This run uses the ASAP7 PDK with modified .lib files. The gates' delay, capacitance and power values were changed, so the results differ from those of the original ASAP7. The other PDK files (.lef, .gds, wire RC) are unchanged.

--- src/rtl/clk_divider_multi.sv ---
// Multi-channel clock divider and tick generator. Each channel counts clk_in up to a
// programmable terminal count and emits a 50% square wave plus a one-cycle wrap strobe.
module clk_divider_multi #(
   parameter int               N_CH        = 4,
   parameter int               CNT_W       = 26,
   parameter logic [CNT_W-1:0] DIV_DEFAULT = CNT_W'(49_999_999),
   parameter int               SEL_W       = 2
) (
   input  logic              clk_in,
   input  logic              reset,
   input  logic [N_CH-1:0]   enable,
   input  logic              sync,
   input  logic              div_wr,
   input  logic [SEL_W-1:0]  div_ch,
   input  logic [CNT_W-1:0]  div_val,
   output logic [N_CH-1:0]   clk_out,
   output logic [N_CH-1:0]   tick
);

   for (genvar i = 0; i < N_CH; i++) begin : g_ch
      logic [CNT_W-1:0] cnt;
      logic [CNT_W-1:0] shadow;
      logic [CNT_W-1:0] active;
      logic [CNT_W-1:0] active_nxt;
      logic             clk_q;
      logic             tick_q;
      logic             wr_hit;

      // Addresses at or beyond N_CH match no channel, so such writes are dropped.
      assign wr_hit     = div_wr && (32'(div_ch) == 32'(i));
      assign active_nxt = wr_hit ? div_val : shadow;

      always_ff @(posedge clk_in or posedge reset) begin
         if (reset) begin
            shadow <= DIV_DEFAULT;
         end else if (wr_hit) begin
            shadow <= div_val;
         end
      end

      always_ff @(posedge clk_in or posedge reset) begin
         if (reset) begin
            cnt    <= '0;
            active <= DIV_DEFAULT;
            clk_q  <= 1'b0;
            tick_q <= 1'b0;
         end else if (sync) begin
            cnt    <= '0;
            active <= active_nxt;
            clk_q  <= 1'b0;
            tick_q <= 1'b0;
         end else if (enable[i]) begin
            // >= lets a counter stranded above a shrunken divisor wrap at once.
            if (cnt >= active) begin
               cnt    <= '0;
               active <= active_nxt;
               clk_q  <= ~clk_q;
               tick_q <= 1'b1;
            end else begin
               cnt    <= cnt + 1'b1;
               tick_q <= 1'b0;
            end
         end else begin
            active <= active_nxt;
            tick_q <= 1'b0;
         end
      end

      assign clk_out[i] = clk_q;
      assign tick[i]    = tick_q;
   end

endmodule

--- config.mk ---
export PLATFORM = asap7
export DESIGN_NAME = clk_divider_multi
export DESIGN_NICKNAME = d
export VERILOG_FILES = /design/src/rtl/clk_divider_multi.sv
export SDC_FILE = /design/constraint.sdc
export NUM_CORES = 1
export LEC_CHECK = 0
export BC_NLDM_LIB_FILES = /design/modified/asap7sc7p5t_AO_RVT_FF_nldm_211120.lib /design/modified/asap7sc7p5t_INVBUF_RVT_FF_nldm_220122.lib /design/modified/asap7sc7p5t_OA_RVT_FF_nldm_211120.lib /design/modified/asap7sc7p5t_SIMPLE_RVT_FF_nldm_211120.lib /design/modified/asap7sc7p5t_SEQ_RVT_FF_nldm_220123.lib
export BUFFER_PORTS_ARGS = -buffer_cell BUFx2_ASAP7_75t_R
export CAP_MARGIN = 20
export CORE_MARGIN = 1.5
export CORE_UTILIZATION = 50
export CORNER = BC
export DETAILED_ROUTE_END_ITERATION = 10
export PLACE_DENSITY = 0.66
export SETUP_SLACK_MARGIN = 10.0
export SKIP_LAST_GASP = 1
export SLEW_MARGIN = 20
export SYNTH_ARGS = -nofsm -noshare
export SYNTH_HDL_FRONTEND = slang
export SYNTH_SLANG_ARGS = --single-unit
--- constraint.sdc ---
# times in ps, capacitances in fF
create_clock -name clk_in -period 2500 [get_ports clk_in]
set_clock_uncertainty 15 [all_clocks]
set_input_delay 125 -clock clk_in [delete_from_list [all_inputs] [get_ports clk_in]]
set_output_delay 125 -clock clk_in [all_outputs]
set_load 2 [all_outputs]
--- asap7_excerpts/config.mk ---
# Excerpt of asap7/config.mk
# The design's config.mk overrides what is set with ?=.
export DONT_USE_CELLS          = *x1p*_ASAP7* *xp*_ASAP7*
export DONT_USE_CELLS          += SDF* ICG*
export IO_PLACER_H             ?= M4
export IO_PLACER_V             ?= M5
export MIN_ROUTING_LAYER       ?= M2
export MIN_CLK_ROUTING_LAYER   ?= M4
export MAX_ROUTING_LAYER       ?= M7
--- asap7_excerpts/tech.lef ---
# Excerpt of asap7/lef/asap7_tech_1x_201209.lef
LAYER M2
  TYPE ROUTING ;
  DIRECTION HORIZONTAL ;
  WIDTH 0.018 ;
  PITCH 0.045 0.036 ;
END M2
LAYER M3
  TYPE ROUTING ;
  DIRECTION VERTICAL ;
  PITCH 0.036 ;
  WIDTH 0.018 ;
END M3
LAYER M4
  TYPE ROUTING ;
  DIRECTION HORIZONTAL ;
  PITCH 0.048 ;
  WIDTH 0.024 ;
END M4
LAYER M5
  TYPE ROUTING ;
  DIRECTION VERTICAL ;
  PITCH 0.048 ;
  WIDTH 0.024 ;
END M5
LAYER M6
  TYPE ROUTING ;
  DIRECTION HORIZONTAL ;
  PITCH 0.064 ;
  WIDTH 0.032 ;
END M6
LAYER M7
  TYPE ROUTING ;
  DIRECTION VERTICAL ;
  PITCH 0.064 ;
  WIDTH 0.032 ;
  TYPE ROUTING ;
  DIRECTION VERTICAL ;
END M7
# Excerpt of asap7/lef/asap7sc7p5t_28_R_1x_220121a.lef
SITE asap7sc7p5t
  CLASS CORE ;
  SIZE 0.054 BY 0.270 ;
END asap7sc7p5t
--- asap7_excerpts/setRC.tcl ---
# Excerpt of asap7/setRC.tcl
# Resistance in kohm and capacitance in fF, per um of wire. Final timing uses extracted values instead.
set_layer_rc -layer M2 -resistance 4.62311E-02 -capacitance 1.84542E-01
set_layer_rc -layer M3 -resistance 3.63251E-02 -capacitance 1.53955E-01
set_layer_rc -layer M4 -resistance 2.03083E-02 -capacitance 1.89434E-01
set_layer_rc -layer M5 -resistance 1.93005E-02 -capacitance 1.71593E-01
set_layer_rc -layer M6 -resistance 1.18619E-02 -capacitance 1.76146E-01
set_layer_rc -layer M7 -resistance 1.25311E-02 -capacitance 1.47030E-01
set_wire_rc -signal -resistance 3.23151E-02 -capacitance 1.73323E-01
set_wire_rc -clock -resistance 5.13971E-02 -capacitance 1.44549E-01
--- asap7_excerpts/modified/cells.lib ---
/* modified .lib: these are not the original PDK's values */
/* Excerpt of the modified library that the flow read. It holds, for a selection of cell families,
   the type with the most total area after synthesis (run 1). It also covers part of the worst setup
   path after layout (run 1). Delay tables are given for some arcs of that path, cut to the rows and
   columns near its slews and loads. Where several tables fit an arc's edges, the slowest sets its
   delay; tables that set no delay on this path are left out. The other tables are samples, cut to
   their first index points. All files have the units and conditions of the first. Other cells,
   attributes and tables are omitted. */
/* /design/modified/asap7sc7p5t_AO_RVT_FF_nldm_211120.lib (modified) */
library (asap7sc7p5t_AO_RVT_FF_nldm_211120) {
  delay_model : table_lookup;
  capacitive_load_unit (1,ff);
  leakage_power_unit : "1pW";
  time_unit : "1ps";
  voltage_unit : "1V";
  nom_voltage : 0.77;
  lu_table_template (delay_template_7x7_x1) {
    variable_1 : input_net_transition;
    variable_2 : total_output_net_capacitance;
  }
  power_lut_template (power_template_7x7_x1) {
    variable_1 : input_transition_time;
    variable_2 : total_output_net_capacitance;
  }
  cell (AO21x1_ASAP7_75t_R) {
    area : 0.08748;
    leakage_power () {
      value : 99.2383;
    }
    pin (Y) {
      direction : output;
      function : "(A1 * A2) + (B)";
      internal_power () {
        related_pin : "B";
        when : "(!A1 * !A2)";
        rise_power (power_template_7x7_x1) {
          index_1 ("5, 10, 20");
          index_2 ("0.72, 1.44");
          values ( \
            "0.130791, 0.136944", \
            "0.124511, 0.129574", \
            "0.120834, 0.125424" \
          );
        }
      }
    }
    pin (A1) {
      direction : input;
      capacitance : 0.731609;
    }
    pin (A2) {
      direction : input;
      capacitance : 0.748324;
    }
    pin (B) {
      direction : input;
      capacitance : 0.748666;
    }
  }
  cell (AO221x1_ASAP7_75t_R) {
    area : 0.1458;
    pin (Y) {
      direction : output;
      function : "(A1 * A2) + (B1 * B2) + (C)";
      timing () {
        related_pin : "C";
        timing_sense : positive_unate;
        timing_type : combinational;
        when : "(A1 * !A2 * B1 * !B2)";
        cell_fall (delay_template_7x7_x1) {
          index_1 ("10, 20, 40");
          index_2 ("0.72, 1.44");
          values ( \
            "30.9443, 34.5493", \
            "34.1125, 37.7073", \
            "39.4933, 43.1623" \
          );
        }
      }
    }
    pin (A1) {
      direction : input;
      capacitance : 0.61879;
    }
    pin (A2) {
      direction : input;
      capacitance : 0.57845;
    }
    pin (B1) {
      direction : input;
      capacitance : 0.673113;
    }
    pin (B2) {
      direction : input;
      capacitance : 0.634351;
    }
    pin (C) {
      direction : input;
      capacitance : 0.630606;
    }
  }
}
/* /design/modified/asap7sc7p5t_INVBUF_RVT_FF_nldm_220122.lib (modified) */
library (asap7sc7p5t_INVBUF_RVT_FF_nldm_211120) {
  lu_table_template (delay_template_7x7_x1) {
    variable_1 : input_net_transition;
    variable_2 : total_output_net_capacitance;
  }
  cell (BUFx2_ASAP7_75t_R) {
    area : 0.0729;
    leakage_power () {
      value : 128.728;
    }
    pin (Y) {
      direction : output;
      function : "A";
    }
    pin (A) {
      direction : input;
      capacitance : 0.565501;
    }
  }
  cell (BUFx3_ASAP7_75t_R) {
    area : 0.08748;
    pin (Y) {
      direction : output;
      function : "A";
      timing () {
        related_pin : "A";
        timing_sense : positive_unate;
        timing_type : combinational;
        cell_fall (delay_template_7x7_x1) {
          index_1 ("80, 160, 320");
          index_2 ("46.08, 92.16");
          values ( \
            "77.9395, 120.598", \
            "89.4115, 132.137", \
            "106.629, 149.375" \
          );
        }
      }
    }
    pin (A) {
      direction : input;
      capacitance : 0.679643;
    }
  }
  cell (INVx1_ASAP7_75t_R) {
    area : 0.04374;
    leakage_power () {
      value : 38.8133;
    }
    pin (Y) {
      direction : output;
      function : "!A";
      timing () {
        related_pin : "A";
        timing_sense : negative_unate;
        timing_type : combinational;
        cell_fall (delay_template_7x7_x1) {
          index_1 ("10, 20, 40, 80");
          index_2 ("1.44, 2.88");
          values ( \
            "10.3971, 14.8943", \
            "13.3099, 18.8102", \
            "17.0519, 24.4895", \
            "21.6477, 31.4675" \
          );
        }
      }
    }
    pin (A) {
      direction : input;
      capacitance : 0.676879;
    }
  }
}
/* /design/modified/asap7sc7p5t_OA_RVT_FF_nldm_211120.lib (modified) */
library (asap7sc7p5t_OA_RVT_FF_nldm_211120) {
  lu_table_template (delay_template_7x7_x1) {
    variable_1 : input_net_transition;
    variable_2 : total_output_net_capacitance;
  }
  power_lut_template (power_template_7x7_x1) {
    variable_1 : input_transition_time;
    variable_2 : total_output_net_capacitance;
  }
  cell (OA211x2_ASAP7_75t_R) {
    area : 0.11664;
    pin (Y) {
      direction : output;
      function : "(A1 * B * C) + (A2 * B * C)";
      timing () {
        related_pin : "B";
        timing_sense : positive_unate;
        timing_type : combinational;
        when : "(A1 * A2 * C)";
        cell_fall (delay_template_7x7_x1) {
          index_1 ("80, 160, 320");
          index_2 ("1.44, 2.88");
          values ( \
            "52.5777, 55.8903", \
            "70.5018, 74.1916", \
            "97.3066, 101.46" \
          );
        }
      }
    }
    pin (A1) {
      direction : input;
      capacitance : 0.573636;
    }
    pin (A2) {
      direction : input;
      capacitance : 0.604644;
    }
    pin (B) {
      direction : input;
      capacitance : 0.463238;
    }
    pin (C) {
      direction : input;
      capacitance : 0.474097;
    }
  }
  cell (OA21x2_ASAP7_75t_R) {
    area : 0.10206;
    leakage_power () {
      value : 284.143;
    }
    pin (Y) {
      direction : output;
      function : "(A1 * B) + (A2 * B)";
      internal_power () {
        related_pin : "B";
        when : "(!A1 * A2)";
        rise_power (power_template_7x7_x1) {
          index_1 ("5, 10");
          index_2 ("1.44, 2.88");
          values ( \
            "0.194568, 0.203572", \
            "0.189281, 0.197688" \
          );
        }
      }
    }
    pin (A1) {
      direction : input;
      capacitance : 0.655458;
    }
    pin (A2) {
      direction : input;
      capacitance : 0.687399;
    }
    pin (B) {
      direction : input;
      capacitance : 0.6745;
    }
  }
}
/* /design/modified/asap7sc7p5t_SIMPLE_RVT_FF_nldm_211120.lib (modified) */
library (asap7sc7p5t_SIMPLE_RVT_FF_nldm_250407) {
  lu_table_template (delay_template_7x7) {
    variable_1 : input_net_transition;
    variable_2 : total_output_net_capacitance;
  }
  cell (AND3x1_ASAP7_75t_R) {
    area : 0.08748;
    cell_leakage_power : 84.4718;
    leakage_power () {
      value : 84.4718;
    }
    pin (Y) {
      direction : output;
      function : "(A * B * C)";
    }
    pin (A) {
      direction : input;
      capacitance : 0.522658;
    }
    pin (B) {
      direction : input;
      capacitance : 0.489958;
    }
    pin (C) {
      direction : input;
      capacitance : 0.516334;
    }
  }
  cell (AND4x2_ASAP7_75t_R) {
    area : 0.11664;
    pin (Y) {
      direction : output;
      function : "(A * B * C * D)";
      timing () {
        related_pin : "B";
        timing_sense : positive_unate;
        timing_type : combinational;
        cell_fall (delay_template_7x7) {
          index_1 ("10, 20");
          index_2 ("23.04, 46.08");
          values ( \
            "56.3222, 93.5189", \
            "60.7177, 97.9188" \
          );
        }
      }
    }
    pin (A) {
      direction : input;
      capacitance : 0.525478;
    }
    pin (B) {
      direction : input;
      capacitance : 0.490914;
    }
    pin (C) {
      direction : input;
      capacitance : 0.489094;
    }
    pin (D) {
      direction : input;
      capacitance : 0.503278;
    }
  }
  cell (MAJx2_ASAP7_75t_R) {
    area : 0.13122;
    cell_leakage_power : 201.222;
    leakage_power () {
      value : 201.222;
    }
    pin (Y) {
      direction : output;
      function : "(A * B) + (A * C) + (B * C)";
      timing () {
        related_pin : "A";
        timing_sense : positive_unate;
        timing_type : combinational;
        cell_rise (delay_template_7x7) {
          index_1 ("5, 10");
          index_2 ("1.44, 2.88, 5.76");
          values ( \
            "18.5878, 21.4636, 26.3833", \
            "20.2033, 23.0747, 27.9823" \
          );
        }
      }
    }
    pin (A) {
      direction : input;
      capacitance : 0.699694;
    }
    pin (B) {
      direction : input;
      capacitance : 1.32574;
    }
    pin (C) {
      direction : input;
      capacitance : 1.14168;
    }
  }
  cell (NAND2x1_ASAP7_75t_R) {
    area : 0.08748;
    cell_leakage_power : 133.632;
    leakage_power () {
      value : 133.632;
    }
    pin (Y) {
      direction : output;
      function : "(!A) + (!B)";
      timing () {
        related_pin : "A";
        timing_sense : negative_unate;
        timing_type : combinational;
        cell_rise (delay_template_7x7) {
          index_1 ("5, 10");
          index_2 ("0.72, 1.44");
          values ( \
            "9.46103, 11.9038", \
            "11.4607, 13.918" \
          );
        }
      }
    }
    pin (A) {
      direction : input;
      capacitance : 1.17609;
    }
    pin (B) {
      direction : input;
      capacitance : 1.1778;
    }
  }
  cell (NOR2x1_ASAP7_75t_R) {
    area : 0.08748;
    cell_leakage_power : 117.435;
    leakage_power () {
      value : 117.435;
    }
    pin (Y) {
      direction : output;
      function : "(!A * !B)";
      timing () {
        related_pin : "A";
        timing_sense : negative_unate;
        timing_type : combinational;
        cell_rise (delay_template_7x7) {
          index_1 ("5, 10, 20");
          index_2 ("0.72, 1.44");
          values ( \
            "5.69748, 7.28375", \
            "6.72087, 8.35777", \
            "8.03932, 9.99096" \
          );
        }
      }
    }
    pin (A) {
      direction : input;
      capacitance : 0.882446;
    }
    pin (B) {
      direction : input;
      capacitance : 0.894394;
    }
  }
  cell (OR3x1_ASAP7_75t_R) {
    area : 0.08748;
    cell_leakage_power : 124.499;
    leakage_power () {
      value : 124.499;
    }
    pin (Y) {
      direction : output;
      function : "(A) + (B) + (C)";
      timing () {
        related_pin : "A";
        timing_sense : positive_unate;
        timing_type : combinational;
        cell_rise (delay_template_7x7) {
          index_1 ("5, 10, 20");
          index_2 ("0.72, 1.44, 2.88");
          values ( \
            "11.3835, 13.7554, 18.201", \
            "12.9871, 15.362, 19.8162", \
            "15.1775, 17.5866, 22.1017" \
          );
        }
      }
    }
    pin (A) {
      direction : input;
      capacitance : 0.529493;
    }
    pin (B) {
      direction : input;
      capacitance : 0.496681;
    }
    pin (C) {
      direction : input;
      capacitance : 0.523477;
    }
  }
  cell (TIEHIx1_ASAP7_75t_R) {
    area : 0.04374;
    cell_leakage_power : 1.86807;
    leakage_power () {
      value : 1.86807;
    }
    pin (H) {
      direction : output;
      function : "1";
    }
  }
  cell (XNOR2x2_ASAP7_75t_R) {
    area : 0.16038;
    cell_leakage_power : 282.488;
    leakage_power () {
      value : 282.488;
    }
    pin (Y) {
      direction : output;
      function : "(A * B) + (!A * !B)";
      timing () {
        related_pin : "A";
        timing_sense : non_unate;
        timing_type : combinational;
        cell_rise (delay_template_7x7) {
          index_1 ("10, 20, 40");
          index_2 ("1.44, 2.88");
          values ( \
            "23.642, 26.0966", \
            "25.8259, 28.2774", \
            "28.9689, 31.4201" \
          );
        }
      }
    }
    pin (A) {
      direction : input;
      capacitance : 0.909082;
    }
    pin (B) {
      direction : input;
      capacitance : 0.852046;
    }
  }
}
/* /design/modified/asap7sc7p5t_SEQ_RVT_FF_nldm_220123.lib (modified) */
library (asap7sc7p5t_SEQ_RVT_FF_nldm_220123) {
  lu_table_template (delay_template_7x7) {
    variable_1 : input_net_transition;
    variable_2 : total_output_net_capacitance;
  }
  power_lut_template (passive_power_template_7x1) {
    variable_1 : input_transition_time;
  }
  cell (DFFASRHQNx1_ASAP7_75t_R) {
    area : 0.37908;
    leakage_power () {
      value : 253.592;
    }
    pin (QN) {
      direction : output;
      function : "IQN";
      timing () {
        related_pin : "CLK";
        timing_sense : non_unate;
        timing_type : rising_edge;
        cell_rise (delay_template_7x7) {
          index_1 ("10, 20");
          index_2 ("2.88, 5.76");
          values ( \
            "38.2667, 46.0075", \
            "40.4329, 48.1761" \
          );
        }
      }
    }
    pin (CLK) {
      direction : input;
      capacitance : 0.593719;
      internal_power () {
        when : "(!D * !RESETN * !SETN * !QN)";
        rise_power (passive_power_template_7x1) {
          index_1 ("5, 10, 20");
          values ( \
            "0.18732, 0.18461, 0.181984" \
          );
        }
      }
    }
    pin (D) {
      direction : input;
      capacitance : 0.735646;
    }
    pin (RESETN) {
      direction : input;
      capacitance : 0.947433;
    }
    pin (SETN) {
      direction : input;
      capacitance : 1.37406;
    }
    ff (IQN,IQNN) {
      clear : "!SETN";
      clocked_on : "CLK";
      next_state : "!D";
      preset : "!RESETN";
    }
  }
}
(results with the modified .lib)
[Word-level counts from Yosys, hierarchy flattened]
Cells that the tools add are included.
Cells by class
  order comparisons: 4
  add/subtract/negate cells: 4
  reduce and logical (&&, ||, !) cells: 17
  mux-type cells: 52
  bitwise logic cells: 4
  equal/unequal tests: 7
Operators with widths (number)
  26-bit 2-to-1 mux: 28
  26-bit by 1-bit adder with 26-bit output, second input constant: 4
  26-bit >= comparator: 4
  1-bit 2-to-1 mux: 24
  2-bit nonzero test: 8
  3-bit by 1-bit inequality test with 1-bit output, second input constant: 4
  2-bit AND reduction: 4
  2-bit == test, second input constant: 2
  1-bit logical AND: 4
  1-bit inverter: 4
  2-bit by 1-bit == test with 1-bit output, second input constant: 1
  2-bit zero test: 1
Storage, ports and cells
  output and inout bits: 8
  bits of input ports: 36
  logic and storage cells: 108
  register bits: 320

[Logic depth before layout (Yosys ltp)]
Gate-level depths: netlist (run 1).
  depth after elaboration: 6
  gate-level depth with buffers: 12
  mapped depth without buffers: 8

[Least setup slack after synthesis (run 1)]
Ideal clock, no wire load.
  path kind: input -> register
  start point: in sync
  end point: reg g_ch[3].active[20]
  path buffers: 4
  data required time: 2473.2 ps
  path slack: 2117.6 ps
  arrival: 355.6 ps
  stages: 8
  library setup time: 11.8 ps
  cells stage by stage: BUFx2 -> INVx1 -> AND2x2 -> AND4x1 -> BUFx2 -> BUFx2 -> BUFx2 -> OA21x2
Between the ends
  cells in the longest elaborated chain, start to end: 1
  elaborated cells on any way between the ends: 2
  classes of those cells: eq/ne: 1; mux: 1
RTL lines
  from (decl): RTL line 12  | input logic sync,
  3-bit by 1-bit inequality test with 1-bit output (no line) or 26-bit 2-to-1 mux (tied branches)
  to (signal assigned): RTL line 49  | active <= active_nxt;
  to (signal assigned): RTL line 56  | active <= active_nxt;
  to (signal assigned): RTL line 64  | active <= active_nxt;
  to (decl): RTL line 23  | logic [CNT_W-1:0] active;
Several ways; a longest one is shown, not always the timed one.
A chain may end at the register's enable or synchronous reset.

[Worst setup path in the final report (run 1)]
  start point: reg g_ch[3].active[24]
  end point: reg g_ch[3].cnt[14]
Between the ends
  cells in the longest elaborated chain, start to end: 4
RTL lines
  26-bit >= comparator: RTL line 54  | if (cnt >= active) begin
  26-bit 2-to-1 mux: RTL line 54
  26-bit 2-to-1 mux: RTL line 52  | end else if (enable[i]) begin
  26-bit 2-to-1 mux: RTL line 47  | end else if (sync) begin
  to (signal assigned): RTL line 60  | cnt <= cnt + 1'b1;
  to (decl): RTL line 21  | logic [CNT_W-1:0] cnt;
No other way between the ends. The select of a mux whose other input is x is not followed.

[Use of the excerpt's cells after synthesis (run 1)]
Instances and area
  DFFASRHQNx1: number 320, area of all instances 121.306 um^2
  AO21x1: number 197, area of all instances 17.234 um^2
  OA21x2: number 115, area of all instances 11.737 um^2
  NOR2x1: number 126, area of all instances 11.022 um^2
  NAND2x1: number 105, area of all instances 9.185 um^2
  XNOR2x2: number 55, area of all instances 8.821 um^2
  INVx1: number 165, area of all instances 7.217 um^2
  BUFx2: number 81, area of all instances 5.905 um^2
  AND3x1: number 56, area of all instances 4.899 um^2
  OR3x1: number 46, area of all instances 4.024 um^2
  OA211x2: number 31, area of all instances 3.616 um^2
  AO221x1: number 24, area of all instances 3.499 um^2
  MAJx2: number 9, area of all instances 1.181 um^2
  BUFx3: number 3, area of all instances 0.262 um^2
  TIEHIx1: number 1, area of all instances 0.044 um^2
  types not in the excerpt (26): number 313, area of all instances 37.558 um^2
  all cells: number 1647, area of all instances 247.510 um^2

[Slew, load and delay along the final worst setup path (run 1)]
Extracted parasitics: loads include the wires, and delays are computed at the effective capacitance, not at the whole load.
Start of the path
  path kind: register -> register
  clock arrival at the launching flip-flop: 83.3 ps
Arcs
  DFFASRHQNx1: pins CLK to QN, transitions rise to rise, wire delay to the input 0.0 ps, slew at the input 16.4 ps, output load 4.64 fF, cell delay 44.1 ps
  XNOR2x2: pins A to Y, transitions rise to rise, wire delay to the input 0.6 ps, slew at the input 31.5 ps, output load 2.17 fF, cell delay 28.8 ps
  AND4x1: pins D to Y, transitions rise to rise, wire delay to the input 0.1 ps, slew at the input 12.3 ps, output load 0.82 fF, cell delay 31.6 ps
  AND4x1: pins D to Y, transitions rise to rise, wire delay to the input 0.1 ps, slew at the input 15.0 ps, output load 2.17 fF, cell delay 38.8 ps
  INVx1: pins A to Y, transitions rise to fall, wire delay to the input 0.2 ps, slew at the input 27.3 ps, output load 1.97 fF, cell delay 16.9 ps
  AO221x1: pins C to Y, transitions fall to fall, wire delay to the input 0.2 ps, slew at the input 21.6 ps, output load 1.35 fF, cell delay 37.6 ps
  AND4x2: pins B to Y, transitions fall to fall, wire delay to the input 0.2 ps, slew at the input 17.2 ps, output load 23.86 fF, cell delay 54.3 ps
  BUFx3: pins A to Y, transitions fall to fall, wire delay to the input 11.1 ps, slew at the input 100.8 ps, output load 50.54 fF, cell delay 68.7 ps
  OA211x2: pins B to Y, transitions fall to fall, wire delay to the input 25.7 ps, slew at the input 141.4 ps, output load 0.75 fF, cell delay 64.6 ps
  AO221x1: pins C to Y, transitions fall to fall, wire delay to the input 0.1 ps, slew at the input 14.3 ps, output load 0.77 fF, cell delay 32.6 ps
At the end point
  arrival: 539.6 ps
  data required time: 2563.9 ps
  path slack: 2024.2 ps

(results with the modified .lib)
==> flow_metrics.py, run 1 <==
metrics = {
    "run_status": {
        "status": "finished clean",
    },
    "sta": {
        "finalCritPeriodShare": 0.190,
        "setup_violations": 0,
        "setup_ws_ps": 2024,
        "finalHoldViolCount": 0,
        "fmax_ghz": 2.10,
        "slew-limit-headroom": 0.191,
        "min_period_ps": 476,
        "tns_ps": 0,
        "worst_slew_pin_slew_ps": 259,
        "holdWs_ps": 21.4,
        "final-max-slew-violation-count": 0,
        "rsz0062_at_grt": "no",
    },
    "yosys": {
        "ys_async_sr_fraction": 1.00,
        "netlist-cell-type-count": 41,
        "ys_ff_latch": 320,
        "syn_inst": 1647,
        "synth_area_um2": 248,
        "synth-main-ff-cell": "DFFASRHQNx1",
        "yosysWarnings": 1,
        "netlist.area_leader.share": 0.490,
        "synth.area.top_cells": "DFFASRHQNx1 (49%), AO21x1 (7.0%), OA21x2 (4.7%), NOR2x1 (4.5%), NAND2x1 (3.7%)",
        "seq_area_frac_synth": 0.490,
        "synth_top_cell_by_area": "DFFASRHQNx1",
        "post_synth.cell_area_avg_um2": 0.150,
    },
    "detailed_routing": {
        "ant_nets": 0,
        "wl_per_cell_um": 2.23,
        "drcViolationCount": 0,
        "drt_iter0_drc": 475,
        "wl_mm": 4.75,
        "vias_per_cell": 7.68,
        "dr_total_vias": 16400,
        "m4_length_um": 364,
        "drt_pass1_iterations": 4,
        "dr_wl_m3_mm": 2.32,
        "wl_m2_mm": 1.93,
    },
    "critical_path": {
        "cp.required_ps": 2564,
        "crit_chain": "XNOR2x2 -> AND4x1 -> AND4x1 -> INVx1 -> AO221x1 -> AND4x2 -> BUFx3 -> OA211x2 -> AO221x1",
        "critPathCaptureType": "flop",
        "worstSetupPathType": "flop to flop",
        "crit_fanout": 53,
        "critPathBufInv": 2,
        "cpLargestDelayFamily": "compound AO/OA/AOI/OAI gates",
        "critPathMaxStageDelay_ps": 69,
        "crit_path_top_delay_cell": "BUFx3",
        "arrival_ps": 540,
        "critPathLaunchType": "flop",
    },
    "power_and_ir_drop": {
        "swShare": 0.400,
        "power_frac_comb": 0.238,
        "cellPowerDensity_nw_per_um2": 1300,
        "vdd_drop_max_v": 0.000729,
        "total_power_mw": 0.356,
        "internal_power_mw": 0.213,
        "p_leak_nw": 210,
        "clkPwrFrac": 0.440,
        "p_switching_mw": 0.142,
        "seqPwrFrac": 0.322,
    },
    "die": {
        "die_y_um": 25.2,
        "start_util": 0.510,
        "fp.dieW_um": 25.2,
        "boundaryPins": 44,
        "row_count": 81,
        "core-area_um2": 485,
        "fp.dieArea_um2": 638,
    },
    "clock_tree": {
        "ctsHtreeMaxLevel": 1,
        "clk_latency_ps": 85,
        "cts_inserted_buffers": 20,
        "postCtsSetupBuffers": 0,
        "cts_resized": 0,
        "cts.clk_slew.worst_paths_ps": 19,
        "hold_buffers": 0,
        "root_buffer": "BUFx8",
        "cts_tree": "built",
        "clock_path_buffers": 3,
        "cts.sinks": 320,
    },
    "layout": {
        "antenna_cells": 0,
        "postLayoutCellArea_um2": 273,
        "fill_cells": 2520,
        "area_delta_synth_final_pct": 10.3,
        "final_util": 0.562,
        "final_cell_mix": "DFFASRHQNx1 (320), TIEHIx1 (320), AO21x1 (197)",
        "final_cell_count_no_fill": 2128,
        "num-nets-final": 1992,
        "drive_gt1_frac": 0.218,
    },
    "place": {
        "placed_cells": 2096,
        "place_area_um2": 265,
        "place_ws_ps": 1966,
        "dp_hpwl_mm": 3.33,
        "gp_congestion": 0.554,
        "portBuffers": 43,
    },
    "global_route": {
        "grt_max_degree": 94,
        "overflow": 0,
        "grt_usage": 0.0882,
        "grt_pass1_wl_mm": 7.52,
        "grt_pass1_vias": 14000,
    },
    "run": {
        "drv_cap": 0,
    },
    "worst_hold_path": {
        "min_path_type": "flop to flop",
    },
}
-- layer usage --
layer / track usage / part of all wire / vias to the layer above
M1: - / - / 5947
M2: 0.228 / 0.41 / 9481
M3: 0.175 / 0.49 / 815
M4: 0.0143 / 0.077 / 100
M5: 0.0161 / 0.028 / 4
M6: 0 / 0 / 4
M7: 0 / 0.0023 / -
-- Yosys cell counts, types with 3 or more instances --
master,number
AOI22x1,7
BUFx3,3
DFFASRHQNx1,320
OAI22x1,4
NAND2x1,105
INVx1,165
OR4x1,25
OA21x2,115
OR2x2,44
AOI221x1,4
AO22x1,31
OAI21x1,29
AND3x1,56
XOR2x2,18
NOR2x1,126
OA31x2,5
AO221x1,24
XNOR2x2,55
AND4x1,23
OR3x1,46
MAJx2,9
OR5x1,8
OA211x2,31
OA22x2,8
NAND3x1,4
NOR3x1,3
AO21x1,197
AOI211x1,5
AND5x1,7
AND2x2,36
BUFx2,81
AOI21x1,35
OA222x2,9
-- registers in the layout, indices dropped and copies added (netlist names) --
register     flops
g_ch.active    104
g_ch.cnt       104
g_ch.shadow    104
g_ch.clk_q       4
g_ch.tick_q      4
-- path summary, 6_finish.rpt --
path / startpoint / to / slack [ps] / depth (start not counted)
min in group asynchronous: reset / g_ch[3].shadow[18] / 47 / 2
worst min register to register: g_ch[0].cnt[24] / g_ch[0].cnt[24] / 21 / 1
max in group asynchronous: reset / g_ch[1].active[21] / 2169 / 4
worst max register to register: g_ch[3].active[24] / g_ch[3].cnt[14] / 2024 / 9
worst min-delay path: g_ch[0].cnt[24] / g_ch[0].cnt[24] / 21 / 1
worst max-delay path: g_ch[3].active[24] / g_ch[3].cnt[14] / 2024 / 9
-- logic make-up (layout without fill, tap and decap cells) --
group,after synthesis,count (layout),synth area share
adder cells (fa/ha/maj),9,9,0.00477
flip-flops,320,320,0.490
AND/OR/NAND/NOR,486,486,0.179
AO/OA/AOI/OAI,508,508,0.224
buffers and inverters,250,250,0.0547
XOR/XNOR,73,73,0.0473
other,1,320,0.000177
-- area by class of cell --
class,instances,area [µm²],share of cell area
Sequential cell,320,121,0.445
Timing Repair Buffer,53,4.65,0.0170
Clock inverter,7,0.875,0.00321
Tie cell,320,14.0,0.0513
Inverter,165,7.26,0.0266
Clock buffer,25,7.23,0.0265
Multi-Input combinational cell,1076,113,0.414
Tap cell,162,4.72,0.0173
-- power by group through the flow --
stage          registers, mW  logic (mW)  clock network [mW]
2_1_floorplan          0.117      0.0752                   0
3_3_place_gp           0.116      0.0829                   0
3_5_place_dp           0.116      0.0843                   0
4_1_cts                0.114      0.0845               0.159
5_1_grt                0.116      0.0890               0.165
6_report               0.114      0.0847               0.157
Note: power is estimated with default switching activity, not from simulation.
==> inputs of run 2 (changes only) <==
- ABC_AREA: unset -> 1
- clock period: 2500 -> 450 ps (I/O delays scaled with it)
(results with the modified .lib)
==> flow_metrics.py, run 2 <==
metrics = {
    "run_status": {
        "status": "finished clean",
    },
    "yosys": {
        "post_synth.cell_area_avg_um2": 0.138,
        "ys_ff_latch": 320,
        "synth.area.top_cells": "DFFASRHQNx1 (41%), NOR2x1 (21%), XOR2x2 (6.4%), NOR3x1 (5.2%), NAND2x1 (4.9%)",
        "yosysWarnings": 1,
        "synth_top_cell_by_area": "DFFASRHQNx1",
        "synth-main-ff-cell": "DFFASRHQNx1",
        "seq_area_frac_synth": 0.413,
        "synth_commonest_cells": "NOR2x1 (717), DFFASRHQNx1 (320), INVx1 (259)",
        "netlist-cell-type-count": 35,
        "syn_inst": 2129,
        "synth_area_um2": 294,
        "yosysMostFrequentCell": "NOR2x1",
        "ys_async_sr_fraction": 1.00,
        "netlist.area_leader.share": 0.413,
    },
    "critical_path": {
        "rrSetupSlack_ps": 117,
        "crit_fanout": 43,
        "critPathCaptureType": "flop",
        "crit_chain": "XOR2x2 -> NOR2x1 -> INVx1 -> NOR2x1 -> NOR2x1 -> NOR2x1 -> NOR2x1 -> OAI21x1 -> NOR3x2 -> INVx8 -> OAI21x1",
        "arrival_ps": 386,
        "r2r-start": "g_ch[1].cnt[21]",
        "crit_top_cell": "NOR2x1",
        "crit_path_top_delay_cell": "INVx8",
        "critPathLaunchType": "flop",
        "critPathMaxStageDelay_ps": 50,
        "reg2reg_to": "g_ch[1].cnt[23]",
        "worstSetupPathType": "flop to flop",
        "cp.required_ps": 503,
        "worstRegToRegCells": 11,
    },
    "sta": {
        "fmax_ghz": 3.00,
        "finalCritPeriodShare": 0.740,
        "finalHoldViolCount": 0,
        "holdWs_ps": 5.98,
        "setup_violations": 0,
        "worst_slew_pin_slew_ps": 228,
        "slew-limit-headroom": 0.289,
        "rsz0062_at_grt": "no",
        "min_period_ps": 333,
        "tns_ps": 0,
        "final-max-slew-violation-count": 0,
    },
    "worst_hold_path": {
        "hold_path_end": "g_ch[2].shadow[7]",
        "min_from": "div_val[7]",
        "min_path_cells": 5,
        "min_path_type": "input port to flop",
    },
    "clock_tree": {
        "root_buffer": "BUFx8",
        "cts_tree": "built",
        "cts.sinks": 320,
        "clk_latency_ps": 88,
        "clock_path_buffers": 3,
        "cts_inserted_buffers": 20,
        "cts.clk_slew.worst_paths_ps": 20,
        "ctsHtreeMaxLevel": 1,
        "postCtsSetupBuffers": 0,
    },
    "power_and_ir_drop": {
        "cellPowerDensity_nw_per_um2": 7010,
        "p_leak_nw": 294,
        "vdd_drop_max_v": 0.00335,
        "total_power_mw": 2.30,
    },
    "global_route": {
        "grt_pass1_wl_mm": 8.78,
        "overflow": 0,
        "grt_usage": 0.0900,
        "grt_max_degree": 53,
        "grt_pass1_vias": 17600,
    },
    "layout": {
        "area_delta_synth_final_pct": 11.8,
        "num-nets-final": 2617,
        "final_cell_mix": "NOR2x1 (717), DFFASRHQNx1 (320), TIEHIx1 (320)",
        "antenna_cells": 0,
        "mostFrequentLayoutCell": "NOR2x1",
        "postLayoutCellArea_um2": 329,
        "multi_input_area_um2": 153,
        "regArea_um2": 121,
        "reg_top3": "g_ch.active x104, g_ch.cnt x104, g_ch.shadow x104",
        "fill_cells": 3089,
        "drive_gt1_frac": 0.185,
    },
    "place": {
        "portBuffers": 43,
        "dp_hpwl_mm": 3.81,
        "place_area_um2": 310,
        "gp_congestion": 0.554,
    },
    "die": {
        "die_y_um": 27.2,
        "start_util": 0.506,
        "fp.dieArea_um2": 742,
        "row_count": 89,
        "core-area_um2": 581,
        "fp.dieW_um": 27.2,
        "boundaryPins": 44,
    },
    "detailed_routing": {
        "drcViolationCount": 0,
        "drt_pass1_iterations": 4,
        "ant_nets": 0,
        "wl_mm": 5.50,
        "dr_total_vias": 18100,
        "wl_per_cell_um": 1.98,
        "vias_per_cell": 6.51,
        "drt_iter0_drc": 391,
    },
    "run": {
        "drv_cap": 0,
    },
}
run 2: power breakdown:
group	switching [mW]	total (mW)	internal (mW)
clock	0.452	0.960	0.508
combinational	0.405	0.691	0.286
sequential	0.0986	0.654	0.555
total	0.955	2.30	1.35
run 2: repair_timing:
action	4_1_cts	5_1_grt
hold endpoints to repair	376	0
resized for setup	0	0
endpoints found under the setup margin	0	0
hold buffers	133	0
run 2: logic make-up (layout without fill, tap and decap cells):
| logic type | count (synthesis) | after routing | synth area share |
|---|---|---|---|
| AO/OA/AOI/OAI | 216 | 216 | 0.0765 |
| XOR/XNOR | 133 | 133 | 0.0729 |
| adder cells (fa/ha/maj) | 14 | 14 | 0.00625 |
| buffers and inverters | 347 | 494 | 0.0680 |
| flip-flops | 320 | 320 | 0.413 |
| other | 1 | 320 | 0.000149 |
| AND/OR/NAND/NOR | 1098 | 1098 | 0.363 |
run 2: metrics by stage:
step	std cells	util	setup WS, ps
after CTS	2773	0.566	120
after detailed placement	2604	0.533	118
after global routing	2773	0.566	101
after floorplan	2448	-	33.7
after global placement	2604	0.533	122
final	2773	0.566	117
run 2: final cells by class:
cell class,count,share of cell area
sequential,320,0.369
clock buffer,31,0.0261
multi-input combinational,1461,0.464
inverter,265,0.0365
tap,178,0.0158
tie,320,0.0426
timing repair buffer,193,0.0443
clock inverter,5,0.00155
run 2: routing by layer:
metal / global-route usage / share of wire / wire (µm)
M7: 0 / 0 / 0
M6: 0 / 0 / 0
M5: 0.00945 / 0.014 / 79
M3: 0.200 / 0.53 / 2930
M2: 0.209 / 0.36 / 2000
M4: 0.0161 / 0.089 / 490
run 2: how the worst max path moves through the flow:
stage | from | end | slack (ps) | cells past startpoint
global route | g_ch[3].cnt[19] | g_ch[3].active[5] | 101 | 11
finish | g_ch[1].cnt[21] | g_ch[1].cnt[23] | 117 | 11
detailed placement | sync | g_ch[3].active[0] | 118 | 7
CTS | g_ch[3].cnt[19] | g_ch[3].active[0] | 120 | 11
global placement | sync | g_ch[3].active[20] | 122 | 7
floorplan | reset | g_ch[0].active[0] | 34 | 1
run 2: critical path: cells and delay by family, from the launching register on:
family	cells	cell delay [ps]
and+or+nand+nor	6	81
DFF	1	47
xor gates and xnor gates	1	33
AOI/OAI and AO/OA	2	42
buffers and inverters	2	61
==> inputs of run 3 (changes only) <==
- clock period: 450 -> 320 ps (I/O delays scaled with it)
(results with the modified .lib)
==> flow_metrics.py, run 3 (synthesized netlist as in run 2, its figures left out) <==
metrics = {
    "layout": {
        "mostFrequentLayoutCell": "NOR2x1",
        "final_cell_count_no_fill": 2812,
        "antenna_cells": 0,
        "final_cell_mix": "NOR2x1 (717), DFFASRHQNx1 (320), TIEHIx1 (320)",
        "postLayoutCellArea_um2": 331,
        "reg_top3": "g_ch.active x104, g_ch.cnt x104, g_ch.shadow x104",
        "drive_gt1_frac": 0.197,
        "area_delta_synth_final_pct": 12.7,
        "num-nets-final": 2657,
    },
    "die": {
        "fp.dieW_um": 27.2,
        "boundaryPins": 44,
        "die_y_um": 27.2,
        "row_count": 89,
        "fp.dieArea_um2": 742,
        "start_util": 0.506,
        "core-area_um2": 581,
    },
    "sta": {
        "final-max-slew-violation-count": 0,
        "finalCritPeriodShare": 0.875,
        "finalHoldViolCount": 0,
        "rsz0062_at_grt": "no",
        "fmax_ghz": 3.57,
        "worst_slew_pin_slew_ps": 148,
        "slew-limit-headroom": 0.536,
        "tns_ps": 0,
        "setup_ws_ps": 40.0,
        "setup_violations": 0,
        "min_period_ps": 280,
        "holdWs_ps": 2.07,
    },
    "global_route": {
        "grt_pass1_vias": 17900,
        "grt_pass1_wl_mm": 9.02,
        "grt_max_degree": 53,
        "overflow": 0,
        "grt_usage": 0.0925,
    },
    "clock_tree": {
        "ctsHtreeMaxLevel": 1,
        "cts_inserted_buffers": 20,
        "clk_latency_ps": 86,
        "clock_path_buffers": 3,
        "cts.sinks": 320,
        "cts.clk_slew.worst_paths_ps": 19,
        "cts_tree": "built",
        "root_buffer": "BUFx8",
    },
    "power_and_ir_drop": {
        "power_frac_comb": 0.314,
        "p_leak_nw": 297,
        "swShare": 0.426,
        "vdd_drop_max_v": 0.00585,
        "clkPwrFrac": 0.394,
        "internal_power_mw": 1.81,
        "cellPowerDensity_nw_per_um2": 9490,
        "seqPwrFrac": 0.293,
        "p_switching_mw": 1.34,
    },
    "run": {
        "drv_cap": 0,
    },
    "detailed_routing": {
        "drt_iter0_drc": 354,
        "vias_per_cell": 6.55,
        "drt_pass1_iterations": 4,
        "dr_total_vias": 18400,
        "drcViolationCount": 0,
        "wl_mm": 5.63,
        "wl_per_cell_um": 2.00,
        "ant_nets": 0,
    },
    "critical_path": {
        "cp.required_ps": 377,
        "crit_fanout": 17,
        "critPathLaunchType": "flop",
        "critPathCaptureType": "flop",
        "worstSetupPathType": "flop to flop",
        "arrival_ps": 337,
    },
    "place": {
        "dp_hpwl_mm": 3.91,
        "place_ws_ps": 50.3,
        "gp_congestion": 0.557,
        "place_area_um2": 312,
        "portBuffers": 43,
        "placed_cells": 2618,
    },
    "run_status": {
        "status": "finished clean",
    },
    "worst_hold_path": {
        "min_path_type": "input port to flop",
    },
}
## run 3: changes by cell type in the layout (fill, tap and decap cells not counted), sizes merged
cell and change:
BUF +36, INV +3
## run 3: timing repair
action,in CTS,in global routing
hold endpoints to repair,381,0
setup endpoints to repair,0,0
hold buffers,159,0
setup buffers,0,0
## run 3: layout make-up
type                       count  area, µm²
clock buffer                  27       7.30
clock inverter                 8      0.714
fill                        3103        250
inverter                     265       12.0
multi-input combinational   1461        153
sequential                   320        121
tap                          178       5.19
tie                          320       14.0
timing repair buffer         233       18.2
## run 3: worst paths after layout
kind / start / to / slack (ps) / cells past startpoint
max reg2reg: g_ch[2].cnt[17] / g_ch[2].cnt[13] / 40 / 10
min: div_val[22] / g_ch[2].shadow[22] / 2 / 5
min in group asynchronous: reset / g_ch[3].active[2] / 16 / 6
min reg2reg: g_ch[3].clk_q / g_ch[3].clk_q / 23 / 2
max in group asynchronous: reset / g_ch[1].shadow[13] / 175 / 7
max: g_ch[2].cnt[17] / g_ch[2].cnt[13] / 40 / 10
## run 3: power groups by stage
stage	registers (mW)	clock network, mW	logic, mW
floorplan	0.922	0	0.834
global placement	0.936	0	0.916
detailed placement	0.938	0	0.924
CTS	0.923	1.25	0.986
global route	0.932	1.29	1.04
finish	0.920	1.24	0.986
## run 3: metal layers
layer | vias to the layer above | global-route usage | wire length [µm] | share of wire
M2 | 10400 | 0.218 | 2060 | 0.37
M7 | - | 0 | 0 | 0
M4 | 71 | 0.0141 | 503 | 0.089
M3 | 797 | 0.204 | 2970 | 0.53
M5 | 0 | 0.0117 | 100 | 0.018
M6 | 0 | 0 | 0 | 0
M1 | 7121 | - | - | -
## run 3: metrics by stage
stage                      util  power [mW]
after floorplan               -        1.76
after global placement    0.536        1.85
after detailed placement  0.536        1.86
after CTS                 0.570        3.16
after global routing      0.570        3.27
final                     0.570        3.14
## run 3: critical path, cell delays in order, from the launching register on
cell and delay [ps]:
DFFASRHQNx1 51, XOR2x2 36, NOR2x1 10, NAND2x1 16, NOR2x1 9, NAND2x1 14, NOR2x1 14, NOR3x1 14
INVx3 27, BUFx6f 35, OAI21x1 14
